`config.mk`:
```
export PLATFORM = ihp-sg13g2
export DESIGN_NAME = aes_core_seq
export DESIGN_NICKNAME = d
export VERILOG_FILES = /design/src/rtl/aes_core_seq.sv
export SDC_FILE = /design/constraint.sdc
export NUM_CORES = 1
export LEC_CHECK = 0
export BUFFER_PORTS_ARGS = -buffer_cell sg13g2_buf_2
export CAP_MARGIN = 10
export CORE_MARGIN = 17
export CORE_UTILIZATION = 40
export CTS_CLUSTER_SIZE = 4
export DETAILED_ROUTE_END_ITERATION = 16
export GPL_ROUTABILITY_DRIVEN = 0
export PLACE_DENSITY = 0.68
export SETUP_SLACK_MARGIN = 0.5
export SLEW_MARGIN = 20
export SYNTH_ARGS = -nofsm -noshare
export SYNTH_HDL_FRONTEND = slang
export SYNTH_SLANG_ARGS = --single-unit
```
`constraint.sdc`:
```
create_clock -name clk -period 1.4 [get_ports clk]
set_input_delay 0 -clock clk [delete_from_list [all_inputs] [get_ports clk]]
set_output_delay 0 -clock clk [all_outputs]
set_load 0.005 [all_outputs]
```
`src/rtl/aes_core_seq.sv`:
```
// Initiator-side sequencer for the AES core: one core_start per accepted block, single-entry result buffer.
// Optional watchdog enabled by defining AES_SEQ_TIMEOUT_EN.
module aes_core_seq #(
    parameter int DATA_W      = 128,
    parameter int TIMEOUT_CYC = 32
) (
    input  logic              clk,
    input  logic              reset_n,
    input  logic              in_valid,
    output logic              in_ready,
    input  logic [DATA_W-1:0] in_data,
    output logic              out_valid,
    input  logic              out_ready,
    output logic [DATA_W-1:0] out_data,
    output logic              core_start,
    input  logic              core_ready,
    input  logic              core_done,
    output logic [DATA_W-1:0] core_din,
    input  logic [DATA_W-1:0] core_dout,
    output logic              busy,
    output logic              prot_err,
    output logic              timeout,
    input  logic              err_clr
);

    typedef enum logic [1:0] {
        S_IDLE  = 2'd0,
        S_START = 2'd1,
        S_WAIT  = 2'd2,
        S_CAPT  = 2'd3
    } state_t;

    state_t            r_state;
    state_t            w_nextState;
    logic              r_outValid;
    logic [DATA_W-1:0] r_outData;
    logic [DATA_W-1:0] r_coreDin;
    logic              r_protErr;
    logic              w_inReady;
    logic              w_accept;
    logic              w_capture;
    logic              w_timeoutHit;
    logic              w_coreStart;
    logic              w_busy;

    // Accept only when the result slot is empty or being drained this same cycle.
    assign w_inReady = reset_n & (r_state == S_IDLE) & core_ready & (~r_outValid | out_ready);
    assign w_accept  = in_valid & w_inReady;
    assign w_capture = (r_state == S_CAPT) & core_ready;

`ifdef AES_SEQ_TIMEOUT_EN
    localparam int CNT_W = $clog2(TIMEOUT_CYC) + 1;

    logic [CNT_W-1:0] r_wdCnt;
    logic             r_timeout;
    logic             w_expire;

    assign w_expire     = ((r_state == S_WAIT) | (r_state == S_CAPT)) &
                          (r_wdCnt == CNT_W'(TIMEOUT_CYC - 1));
    assign w_timeoutHit = w_expire & (((r_state == S_WAIT) & ~core_done) |
                                      ((r_state == S_CAPT) & ~core_ready));

    always_ff @(posedge clk) begin
        if (!reset_n) begin
            r_wdCnt <= '0;
        end else if (r_state == S_START) begin
            r_wdCnt <= '0;
        end else if ((r_state == S_WAIT) || (r_state == S_CAPT)) begin
            r_wdCnt <= r_wdCnt + CNT_W'(1);
        end
    end

    always_ff @(posedge clk) begin
        if (!reset_n) begin
            r_timeout <= 1'b0;
        end else if (w_timeoutHit) begin
            r_timeout <= 1'b1;
        end else if (err_clr) begin
            r_timeout <= 1'b0;
        end
    end

    assign timeout = r_timeout;
`else
    assign w_timeoutHit = 1'b0;
    assign timeout      = 1'b0;
`endif

    always_ff @(posedge clk) begin
        if (!reset_n) begin
            r_state <= S_IDLE;
        end else begin
            r_state <= w_nextState;
        end
    end

    always_comb begin
        w_nextState = r_state;
        case (r_state)
            S_IDLE:  if (w_accept) w_nextState = S_START;
            S_START: w_nextState = S_WAIT;
            S_WAIT: begin
                if (core_done)         w_nextState = S_CAPT;
                else if (w_timeoutHit) w_nextState = S_IDLE;
            end
            S_CAPT: begin
                if (core_ready)        w_nextState = S_IDLE;
                else if (w_timeoutHit) w_nextState = S_IDLE;
            end
            default: w_nextState = S_IDLE;
        endcase
    end

    always_comb begin
        w_coreStart = (r_state == S_START);
        w_busy      = (r_state != S_IDLE);
    end

    // A capture in the drain cycle wins: new data loads and out_valid stays high.
    always_ff @(posedge clk) begin
        if (!reset_n) begin
            r_coreDin  <= '0;
            r_outData  <= '0;
            r_outValid <= 1'b0;
        end else begin
            if (w_accept) begin
                r_coreDin <= in_data;
            end
            if (w_capture) begin
                r_outData  <= core_dout;
                r_outValid <= 1'b1;
            end else if (r_outValid && out_ready) begin
                r_outValid <= 1'b0;
            end
        end
    end

    always_ff @(posedge clk) begin
        if (!reset_n) begin
            r_protErr <= 1'b0;
        end else if (core_done && ((r_state == S_IDLE) || (r_state == S_START))) begin
            r_protErr <= 1'b1;
        end else if (err_clr) begin
            r_protErr <= 1'b0;
        end
    end

    assign in_ready   = w_inReady;
    assign out_valid  = r_outValid;
    assign out_data   = r_outData;
    assign core_din   = r_coreDin;
    assign core_start = w_coreStart;
    assign busy       = w_busy;
    assign prot_err   = r_protErr;

endmodule
```
[After elaboration in Yosys (flattened, before gate mapping)]
Index checks and enable logic that the tools add are counted.
Word-level totals
  logic and storage cells: 34
  memories: 0
  latch bits: 0
  bits in writable memories: 0
  input bits: 263
  register bits: 260
  memory bits (read-only): 0
Cells by class
  $add $sub $neg: 0
  reductions and logical operators: 8
  magnitude comparators: 0
  equal/unequal tests: 6
  bitwise operators: 7
  multiply operators: 0
  shift-type cells: 0
  muxes and demuxes: 8
  divide/modulo/power cells: 0
Operators with widths (count)
  case mux 2 bit (4 select lines): 1
  two-way mux 2 bit: 3
  != test 2 bit, second input constant: 3
  nonzero test 2 bit: 3
  bitwise AND 1 bit: 5
  equality test 2 bit, second input constant: 2
  two-way mux 1 bit: 4
  AND reduction 3 bit: 1
  equality test 2 x 1 -> 1 bit, second input constant: 1
  logical AND 1 bit: 2
  logical NOT 2 bit: 1
  logical OR 1 bit: 1
  inverter 1 bit: 1
  OR 1 bit: 1

[Longest topological paths before layout]
Gate-level depths: netlist (run 1).
  word-level depth: 7
  depth in mapped cells: 7

[Worst setup path after synthesis (run 1)]
No wires, ideal clock.
  kind: flip-flop to flip-flop
  start point: reg r_state[1]
  end point: reg r_coreDin[100], in the netlist core_din[100]
  path buffers: 3
  period minus slack after synthesis: 0.934 ns
  slack: 0.466 ns
  library setup time: 0.118 ns
  data arrival time: 0.816 ns
  cell stages (with the launch flop): 7
  cell sequence: dfrbpq_1 > nor2_2 > nand4_1 > buf_4 > buf_16 > buf_16 > mux2_1
Between the ends
  longest elaborated chain between the ends: 5
Ends and longest elaborated chain
  start: declaration: line 33  | state_t r_state;
  start signal: assignment: line 93  | r_state <= w_nextState;
  logical NOT 2 bit: line 47  | assign w_inReady = reset_n & (r_state == S_IDLE) & core_ready & (~r_outValid | out_ready);
  bitwise AND 1 bit (3 in a row): line 47
  bitwise AND 1 bit: line 48  | assign w_accept = in_valid & w_inReady;
  end signal: assignment: line 127  | r_coreDin <= in_data;
  end: declaration: line 37  | logic [DATA_W-1:0] r_coreDin;
Every way passes these cells.
A chain may end at the register's enable or synchronous reset.

[Final worst setup path (run 1)]
  start point: reg r_outValid, in the netlist out_valid
  end point: reg r_coreDin[3], in the netlist core_din[3]
Between the ends
  longest elaborated chain between the ends: 4
Ends and longest elaborated chain
  start: declaration: line 35  | logic r_outValid;
  start signal: assignment: line 124  | r_outValid <= 1'b0;
  start signal: assignment: line 131  | r_outValid <= 1'b1;
  start signal: assignment: line 133  | r_outValid <= 1'b0;
  inverter 1 bit: line 47
  OR 1 bit: line 47
  bitwise AND 1 bit: line 47
  bitwise AND 1 bit: line 48
Every way passes these cells.

==> results of run 1 <==
## where the power goes
group	switching, mW	internal, mW	total [mW]
registers	0.131	10.5	10.7
logic	0.726	1.32	2.05
clock network	3.37	10.0	13.4
## per-layer routing
layer	global-route usage	up-vias	routed length, µm
Metal5	0	-	56
Metal4	0.00804	4	2490
Metal3	0.178	278	26600
Metal2	0.295	4923	34600
Metal1	-	5213	-
## state kept, by name, summed over array words and instances, names as in the netlist
name	flops
r_state	2
core_din	128
prot_err	1
out_valid	1
out_data	128
## synth_stat cells, types with 2 or more instances
cell | instances | area [µm²]
a21oi_1 | 2 | 18.1
and2_1 | 257 | 2330
and3_1 | 2 | 25.4
buf_1 | 27 | 196
buf_16 | 13 | 590
buf_2 | 6 | 54.4
buf_4 | 13 | 189
dfrbpq_1 | 260 | 12700
inv_1 | 3 | 16.3
mux2_1 | 256 | 4640
nand2b_1 | 3 | 27.2
## placed cells by master, fill, tap and decap left out
cell and n:
buf_2 525, dlygate4sd3_1 262, tiehi 260, dfrbpq_1 258, and2_1 257, mux2_1 256
buf_16 129, buf_1 57, buf_8 28, buf_4 4, inv_1 3, nand2b_1 3
and3_1 2, dfrbpq_2 2, nor2_2 1, nor2b_2 1, nand3_1 1, nand4_1 1
nand3b_1 1, a21o_1 1, a221oi_1 1, a21oi_2 1, a21oi_1 1, tielo 1
## repair_timing
item	in CTS	in global routing
setup endpoints to repair	256	262
hold endpoints to repair	259	1
pin swaps	4	3
gates resized for setup	129	35
setup buffers	15	6
## how the worst min path moves through the flow
stage               slack [ps]  depth (start not counted)            to
floorplan                  110                          2      prot_err
global placement           190                          2  core_din[72]
detailed placement         190                          3      prot_err
CTS                        -80                          4     out_valid
global route               -40                          4     out_valid
finish                     -40                          4     out_valid
## cell families (layout without fill, tap and decap cells)
group	after synthesis	in the layout	share of synthesized area
multiplexers	256	256	0.222
buffers and inverters	63	1008	0.0510
AND/OR/NAND/NOR	267	267	0.116
flip-flops	260	260	0.608
other	2	261	0.000693
AO/OA/AOI/OAI	4	4	0.00217
## per-stage QoR
step	hold slack [ps]	instances
after global routing	-43.9	2056
after detailed placement	192	1670
after global placement	192	1670
after CTS	-83.9	2050
after floorplan	111	1111
final	-36.7	2056
## worst register-to-register path, stage delays in order, from the launching register on
cell	delay, ps
dfrbpq_1	170
nand2b_1	60
nand4_1	220
buf_8	170
buf_2	120
buf_8	100
mux2_1	140
## cell type report
class,count,area [µm²],share of cell area
flip-flops and latches,260,12700,0.337
repair buffers,902,11600,0.307
multi-input cells,527,7140,0.189
clock buffers,103,4420,0.117
tie cells,261,1890,0.0501
inverters,3,16.3,0.000432
==> metrics.txt, run 1 <==
Well Taps 0; Root Buffer buf_8; R2R Path Start out_valid; YS warnings 1; setup TNS 0 ps; DR WL/cell 31.0 µm; Worst Setup EP core_din[3]; Synth cell types 21; PnR worst setup slack 313 ps; WHS -36.7 ps; Worst Hold Class in -> reg; Fmax 920 MHz; post-layout min period ~1100 ps; Buf/Inv on CP 3; worst slew pin tran 206 ps; cts-stage hold buffer count 262; FF-to-FF setup slack approximately 310 ps; max_cap viols 0; arrival time worst endpoint ~1400 ps; # IOs 525; CP dominant cell by count buf_8; critical-path cell list nand2b_1, nand4_1, buf_8, buf_2, buf_8, mux2_1; Die H 263 µm; via total after detailed routing ~10,000; Post-Route WL 63,800 µm; failing checks negative hold slack, max-fanout violations; Crit path depth 6; worst reg-to-reg path cell count 6; initial antenna violation count 0; #FFs+latches synth 260; power density over cell area 690 mW/mm²; Post-Route Utilization 0.730; dpl hpwl 42,500 µm; # diodes 0; FP Rows 60; pin count of the biggest net entering global routing 17; min-delay src out_ready; share of cells above drive strength 1 0.336; via/cell ratio slightly above 5; Final #Nets 2,300; Die Footprint 0.0691 mm²; fill count 1,912; status finished with violations; fin crit share 0.777; pre-CTS setup slack about 230 ps; Syn Inst Count 852; pins over their fanout limit 1; Starting Density 0.404; placed cell area 0.0274 mm²; synthesized area 0.0209 mm²; global route overflow 0; Core Footprint 0.0518 mm²; number of global-route vias before repair 11,300; clock sinks 260; total CTS buffers 82; CTS tree built; global-route usage over all layers 0.117; die width approximately 260 µm; CP max-delay cell nand4_1; CP Launch Point out_valid; DR pass1 iterations 4; crit path kind reg -> reg; area grow syn2layout 80.5%; Max transition margin 0.918; Crit path required time 1670 ps; post-synthesis sequential area ratio 0.608; crit path capture type register; clock buffer depth 3; Starting DRT DRC Count roughly 500; Clock Latency Late Sink 390 ps; RR Endpoint core_din[3]; IO buf count 523; syn avg cell area 24.6 µm²; number of routed nets with antenna violations 0; skew final 3.91 ps; Final Hold Viols 1; clk slew on worst S/H paths roughly 20 ps; Design Power 26.1 mW; Final setup viols 0; crit path launch type register; Worst path max stage delay 220 ps; H-Tree Depth 4; Peak VDD IR 0.0107 V; cell area after layout 0.0378 mm²; CP max FO 8; Leak Pwr between 1000 and 1500 nW; first-pass GRT wire length 91,000 µm; DRC violations left 0; Slew Limit Fails 0; RSZ-0062 raised after global routing yes; Top FF cell, synth dfrbpq_1; largest delay contributor family on the critical path buffers and inverters
(Power assumes the default switching activity.)
==> run 2: changes to the inputs <==
PLACE_DENSITY = 0.71   (was 0.68)
clock period = 0.9 ns   (was 1.4 ns; I/O delays follow)
==> run 2 against run 1 <==
Effect of this change: cell count grew 13%; clock skew grew 5.2 ps; critical path depth grew 1; fmax grew 0.22%; flip-flop and latch count is the same; register-to-register slack lost 500 ps; sequential power grew 57%; sequential share of layout area shrank 2.6 points; cell area grew 11%; the flow finishes with violations (negative hold slack, max-fanout violations, negative setup slack); non-clock buffer count grew 262; critical path type unchanged; worst hold slack lost 36 ps; clock-buffer cell count shrank 3.
==> metrics.txt, run 2 (same netlist as run 1, synthesis figures left out) <==
critical-path cell list nor2_2, nand4_1, buf_2, buf_16, buf_16, buf_8, mux2_1; pre-CTS setup slack -173 ps (-400 ps); Core Footprint 0.0518 mm² (unchanged); first-pass GRT wire length 100,000 µm (+10%); commonest non-fill, non-tap cell in the layout buf_2; Well Taps 0 (unchanged); skew final 9.15 ps (+5.24 ps); CP dominant cell by count buf_16; via total after detailed routing 12,800 (+23%); Final Hold Viols 2 (+1); sequential power share 0.400 (-0.009); crit path capture type register; dpl hpwl 42,700 µm (+0.48%); DR pass1 iterations 5 (+1); fill count 1,530 (-20%); Pint 34.6 mW (+58%); NetSw 7.30 mW (+73%); FP Rows 60 (unchanged); most frequent cells in the layout buf_2 (458), buf_1 (296), tiehi (260), dlygate4sd3_1 (258), mux2_1 (256); FF-to-FF setup slack -180 ps (-500 ps); crit path kind reg -> reg; Final #Nets 2,562 (+11%); pin count of the biggest net entering global routing 17 (unchanged); CTS tree built; Final setup viols 258 (+258); share of cells above drive strength 1 0.386 (+0.0497); Root Buffer buf_8; WHS -72.4 ps (-35.6 ps); clock buffer depth 3 (unchanged); crit path launch type register; Sw Ratio 0.174 (+0.0122); Slew Limit Fails 0 (unchanged); CP max FO 8 (unchanged); Die H 263 µm (unchanged); pins over their fanout limit 1 (unchanged); arrival time worst endpoint 1340 ps (-20 ps); Worst Hold Class in -> reg; Buf/Inv on CP 4 (+1); Design Power 41.9 mW (+60%); Crit path required time 1160 ps (-510 ps); # diodes 0 (unchanged); Leak Pwr 1220 nW (-9.8%); Die Footprint 0.0691 mm² (unchanged); number of global-route vias before repair 12,000 (+6.9%); Starting Density 0.404 (unchanged); RSZ-0062 raised after global routing yes; Fmax 922 MHz (+0.22%); power density over cell area 998 mW/mm² (+45%); IO buf count 523 (unchanged); H-Tree Depth 4 (unchanged); largest delay contributor family on the critical path buffers and inverters; post-layout min period 1080 ps (-2.43 ps); fin crit share 1.21 (+0.429); clock group share of total power 0.506 (-0.007); number of routed nets with antenna violations 0 (unchanged); worst slew pin tran 232 ps (+26.7 ps); failing checks negative hold slack, max-fanout violations, negative setup slack; Clock Latency Late Sink 390 ps (about the same); clk slew on worst S/H paths 20 ps (about the same); initial antenna violation count 0 (unchanged); clock sinks 260 (unchanged); DRC violations left 0 (unchanged); CP max-delay cell dfrbpq_2; cts-stage hold buffer count 258 (-1.5%); global-route usage over all layers 0.130 (+0.0133); via/cell ratio 5.52 (+8.9%); DR WL/cell 36.3 µm (+17%); area grow syn2layout 100%; Worst path max stage delay 190 ps (-30 ps); max_cap viols 0 (unchanged); Post-Route WL 84,100 µm (+32%); Peak VDD IR 0.0426 V (+300%); Comb power frac 0.094 (+0.016); die width 263 µm (unchanged); total CTS buffers 82 (unchanged); Starting DRT DRC Count 1,125 (+130%); PnR worst setup slack -185 ps (-498 ps); status finished with violations; Max transition margin 0.907 (-0.0106); global route overflow 0 (unchanged); # IOs 525 (unchanged)
## run 2: final cells by class
cell class              count  area, µm²  share of cell area
flip-flops and latches    260      13100               0.311
tie cells                 261       1890              0.0452
clock buffers             100       4400               0.105
inverters                   3       18.1            0.000433
multi-input cells         527       7130               0.170
repair buffers           1164      15400               0.368
## run 2: final timing paths
check / from / to / depth (start not counted)
hold / removal: out_ready / out_valid / 4
setup reg to reg: r_state[0] / core_din[120] / 7
setup / recovery: r_state[0] / core_din[120] / 7
hold reg to reg: prot_err / prot_err / 2
## run 2: timing repair
item / in CTS / in global routing
hold endpoints to repair: 259 / 2
gates resized for setup: 163 / 243
setup endpoints to repair: 521 / 521
setup buffers: 159 / 93
pin swaps: 2 / 3
## run 2: metrics by stage
step / hold WS (ps) / setup TNS [ps] / util / instances / instance area, µm²
after detailed placement: 193 / -23110 / 0.539 / 1705 / 28000
after floorplan: 106 / 0 / - / 1111 / 23300
after CTS: -96.1 / -23330 / 0.755 / 2222 / 39100
final: -72.4 / -27830 / 0.809 / 2315 / 41900
after global routing: -87.0 / -42330 / 0.809 / 2315 / 41900
after global placement: 192 / -19390 / 0.539 / 1705 / 28000
## run 2: routing by layer
layer   routed length (µm)  share of wire  vias up  global-route usage
Metal1                   -              -     5722                   -
Metal4                8210          0.098        4              0.0117
Metal5                  10        0.00012        -                   0
Metal3               29200           0.35      759               0.173
Metal2               46600           0.55     6284               0.358
## run 2: power groups by stage
stage | Sequential, mW | Clock, mW | Combinational, mW
3_5_place_dp | 16.7 | 0 | 2.11
3_3_place_gp | 16.7 | 0 | 2.09
2_1_floorplan | 16.6 | 0 | 1.13
6_report | 16.8 | 21.2 | 3.95
5_1_grt | 16.8 | 21.7 | 4.14
4_1_cts | 16.6 | 20.8 | 3.14
## run 2: tightest hold or removal path, stage by stage
cell	delay, ps
buf_2	60
nand2b_1	80
buf_2	80
a21oi_1	50
==> run 3: changes to the inputs <==
PLACE_DENSITY = 0.68   (was 0.71)
clock period = 1.16 ns   (was 0.9 ns; I/O delays follow)
==> run 3 against run 2 <==
Effect of this change: setup slack better by 290 ps; register-to-register slack better by 290 ps; combinational power down 28%; flip-flop and latch count unchanged; the run ends with negative hold slack, max-fanout violations unresolved; critical endpoint is now core_din[73]; cell area down 3.4%; sequential power down 23%; global-route usage down 0.66 points; total power down 23%; clock-buffer cell count unchanged; critical path type unchanged.
==> metrics.txt, run 3 (same netlist as run 1, synthesis figures left out) <==
Slew Limit Fails 0 (unchanged); hold path depth 4 (unchanged); worst slew pin tran 207 ps (-25.8 ps); Starting DRT DRC Count 862 (-23%); Starting Density 0.404 (unchanged); Final setup viols 0 (-100%); worst reg-to-reg path cell count 7 (unchanged); clk slew on worst S/H paths 20 ps (about the same); total CTS buffers 82 (unchanged); most frequent cells in the layout buf_2 (472), buf_1 (301), dlygate4sd3_1 (261), tiehi (260), and2_1 (257); crit path launch type register; share of cells above drive strength 1 0.368 (-0.0179); via/cell ratio 5.21 (-5.5%); IO buf count 523 (unchanged); Leak Pwr 1250 nW (+2.9%); via total after detailed routing 12,000 (-6.1%); clock buffer depth 3 (unchanged); fill count 1,672 (+9.3%); # diodes 0 (unchanged); initial antenna violation count 0 (unchanged); fin crit share 0.912 (-0.293); pins over their fanout limit 1 (unchanged); crit path kind reg -> reg; Clock Latency Late Sink 390 ps (about the same); CTS tree built; Max transition margin 0.918 (+0.0103); Peak VDD IR 0.0448 V (+5.2%); status finished with violations; FP Rows 60 (unchanged); min-delay src out_ready; multi-input logic area 0.00713 mm² (unchanged); RSZ-0062 raised after global routing yes; max_cap viols 0 (unchanged); FF-to-FF setup slack 100 ps (+290 ps); DRC violations left 0 (unchanged); H-Tree Depth 4 (unchanged); pin count of the biggest net entering global routing 17 (unchanged); Die Footprint 0.0691 mm² (unchanged); CP Launch Point r_state[1]; Final Hold Viols 1 (-1); area grow syn2layout 93.5%; DR pass1 iterations 5 (unchanged); Worst Hold Class in -> reg; Hold Crit Endpoint out_valid; Register Area 0.0130 mm² (-0.32%); Core Footprint 0.0518 mm² (unchanged); DR WL/cell 32.8 µm (-9.6%); Fmax 945 MHz (+2.5%); setup TNS 0 ps (+27,830 ps); global route overflow 0 (unchanged); number of routed nets with antenna violations 0 (unchanged); clock sinks 260 (unchanged); power density over cell area 792 mW/mm² (-21%); WHS -80.3 ps (-7.89 ps); pre-CTS setup slack 37.1 ps (+210 ps); Die H 263 µm (unchanged); number of global-route vias before repair 11,800 (-2.1%); cts-stage hold buffer count 261 (+1.2%); dpl hpwl 42,600 µm (about the same); post-layout min period 1060 ps (-26.4 ps); arrival time worst endpoint 1310 ps (-30 ps); failing checks negative hold slack, max-fanout violations; commonest non-fill, non-tap cell in the layout buf_2; Final #Nets 2,547 (-0.59%); crit path capture type register; skew final 7.97 ps (-1.18 ps); PnR worst setup slack 102 ps (+286 ps); die width 263 µm (unchanged); # IOs 525 (unchanged); Crit path required time 1410 ps (+250 ps); RR Endpoint core_din[73]; global-route usage over all layers 0.124 (-0.00659); CP max FO 8 (unchanged); Well Taps 0 (unchanged); first-pass GRT wire length 96,100 µm (-4.4%); R2R Path Start r_state[1]; Post-Route WL 75,500 µm (-10%); Root Buffer buf_8
==> run 3: changes by cell type in the layout (fill, tap and decap cells not counted), sizes merged <==
cell / change
dlygate4sd3: +3
buf: -18
==> run 3: power by group <==
group | internal, mW | total (mW) | switching (mW)
Combinational | 1.83 | 2.83 | 1.00
Sequential | 12.8 | 13.0 | 0.176
Clock | 12.0 | 16.3 | 4.23
Total | 26.7 | 32.1 | 5.41
==> run 3: layout make-up <==
cell class | count | area share
clock buffers | 100 | 0.109
inverters | 3 | 0.000448
multi-input cells | 527 | 0.176
flip-flops and latches | 260 | 0.321
tie cells | 261 | 0.0467
repair buffers | 1149 | 0.347
==> run 3: layer usage <==
metal,routed length [µm],GRT usage
Metal5,64,0
Metal4,5060,0.00741
Metal3,27200,0.170
Metal2,43200,0.335
==> run 3: per-stage QoR <==
stage	util	area [µm²]	power (mW)	cells	hold slack, ps
2_1_floorplan	-	23200	13.8	1111	111
3_3_place_gp	0.530	27500	14.5	1676	191
3_5_place_dp	0.530	27500	14.5	1677	193
4_1_cts	0.745	38600	31.5	2206	-105
5_1_grt	0.782	40500	32.7	2300	-82.0
6_report	0.782	40500	32.1	2300	-80.3
==> run 3: how the worst max path moves through the flow <==
stage	depth (start not counted)	slack, ps	to
final	7	100	core_din[73]
after global routing	7	50	core_din[73]
after CTS	7	150	core_din[111]
after detailed placement	6	40	core_din[49]
after global placement	6	20	core_din[49]
after floorplan	6	260	core_din[100]
==> run 3: timing repair <==
action | in CTS | in global routing
pin swaps | 3 | 2
gates cloned | 0 | 0
endpoints found under the hold margin | 259 | 1
setup endpoints to repair | 520 | 520
setup buffers | 168 | 94
resized for setup | 175 | 175
==> run 3: worst max-delay path, cell delays in order, from the launching register on <==
cell and delay (ps):
dfrbpq_2 190, nor2_2 80, nand4_1 100, buf_2 120, buf_8 90, buf_16 90
buf_16 80, mux2_1 170
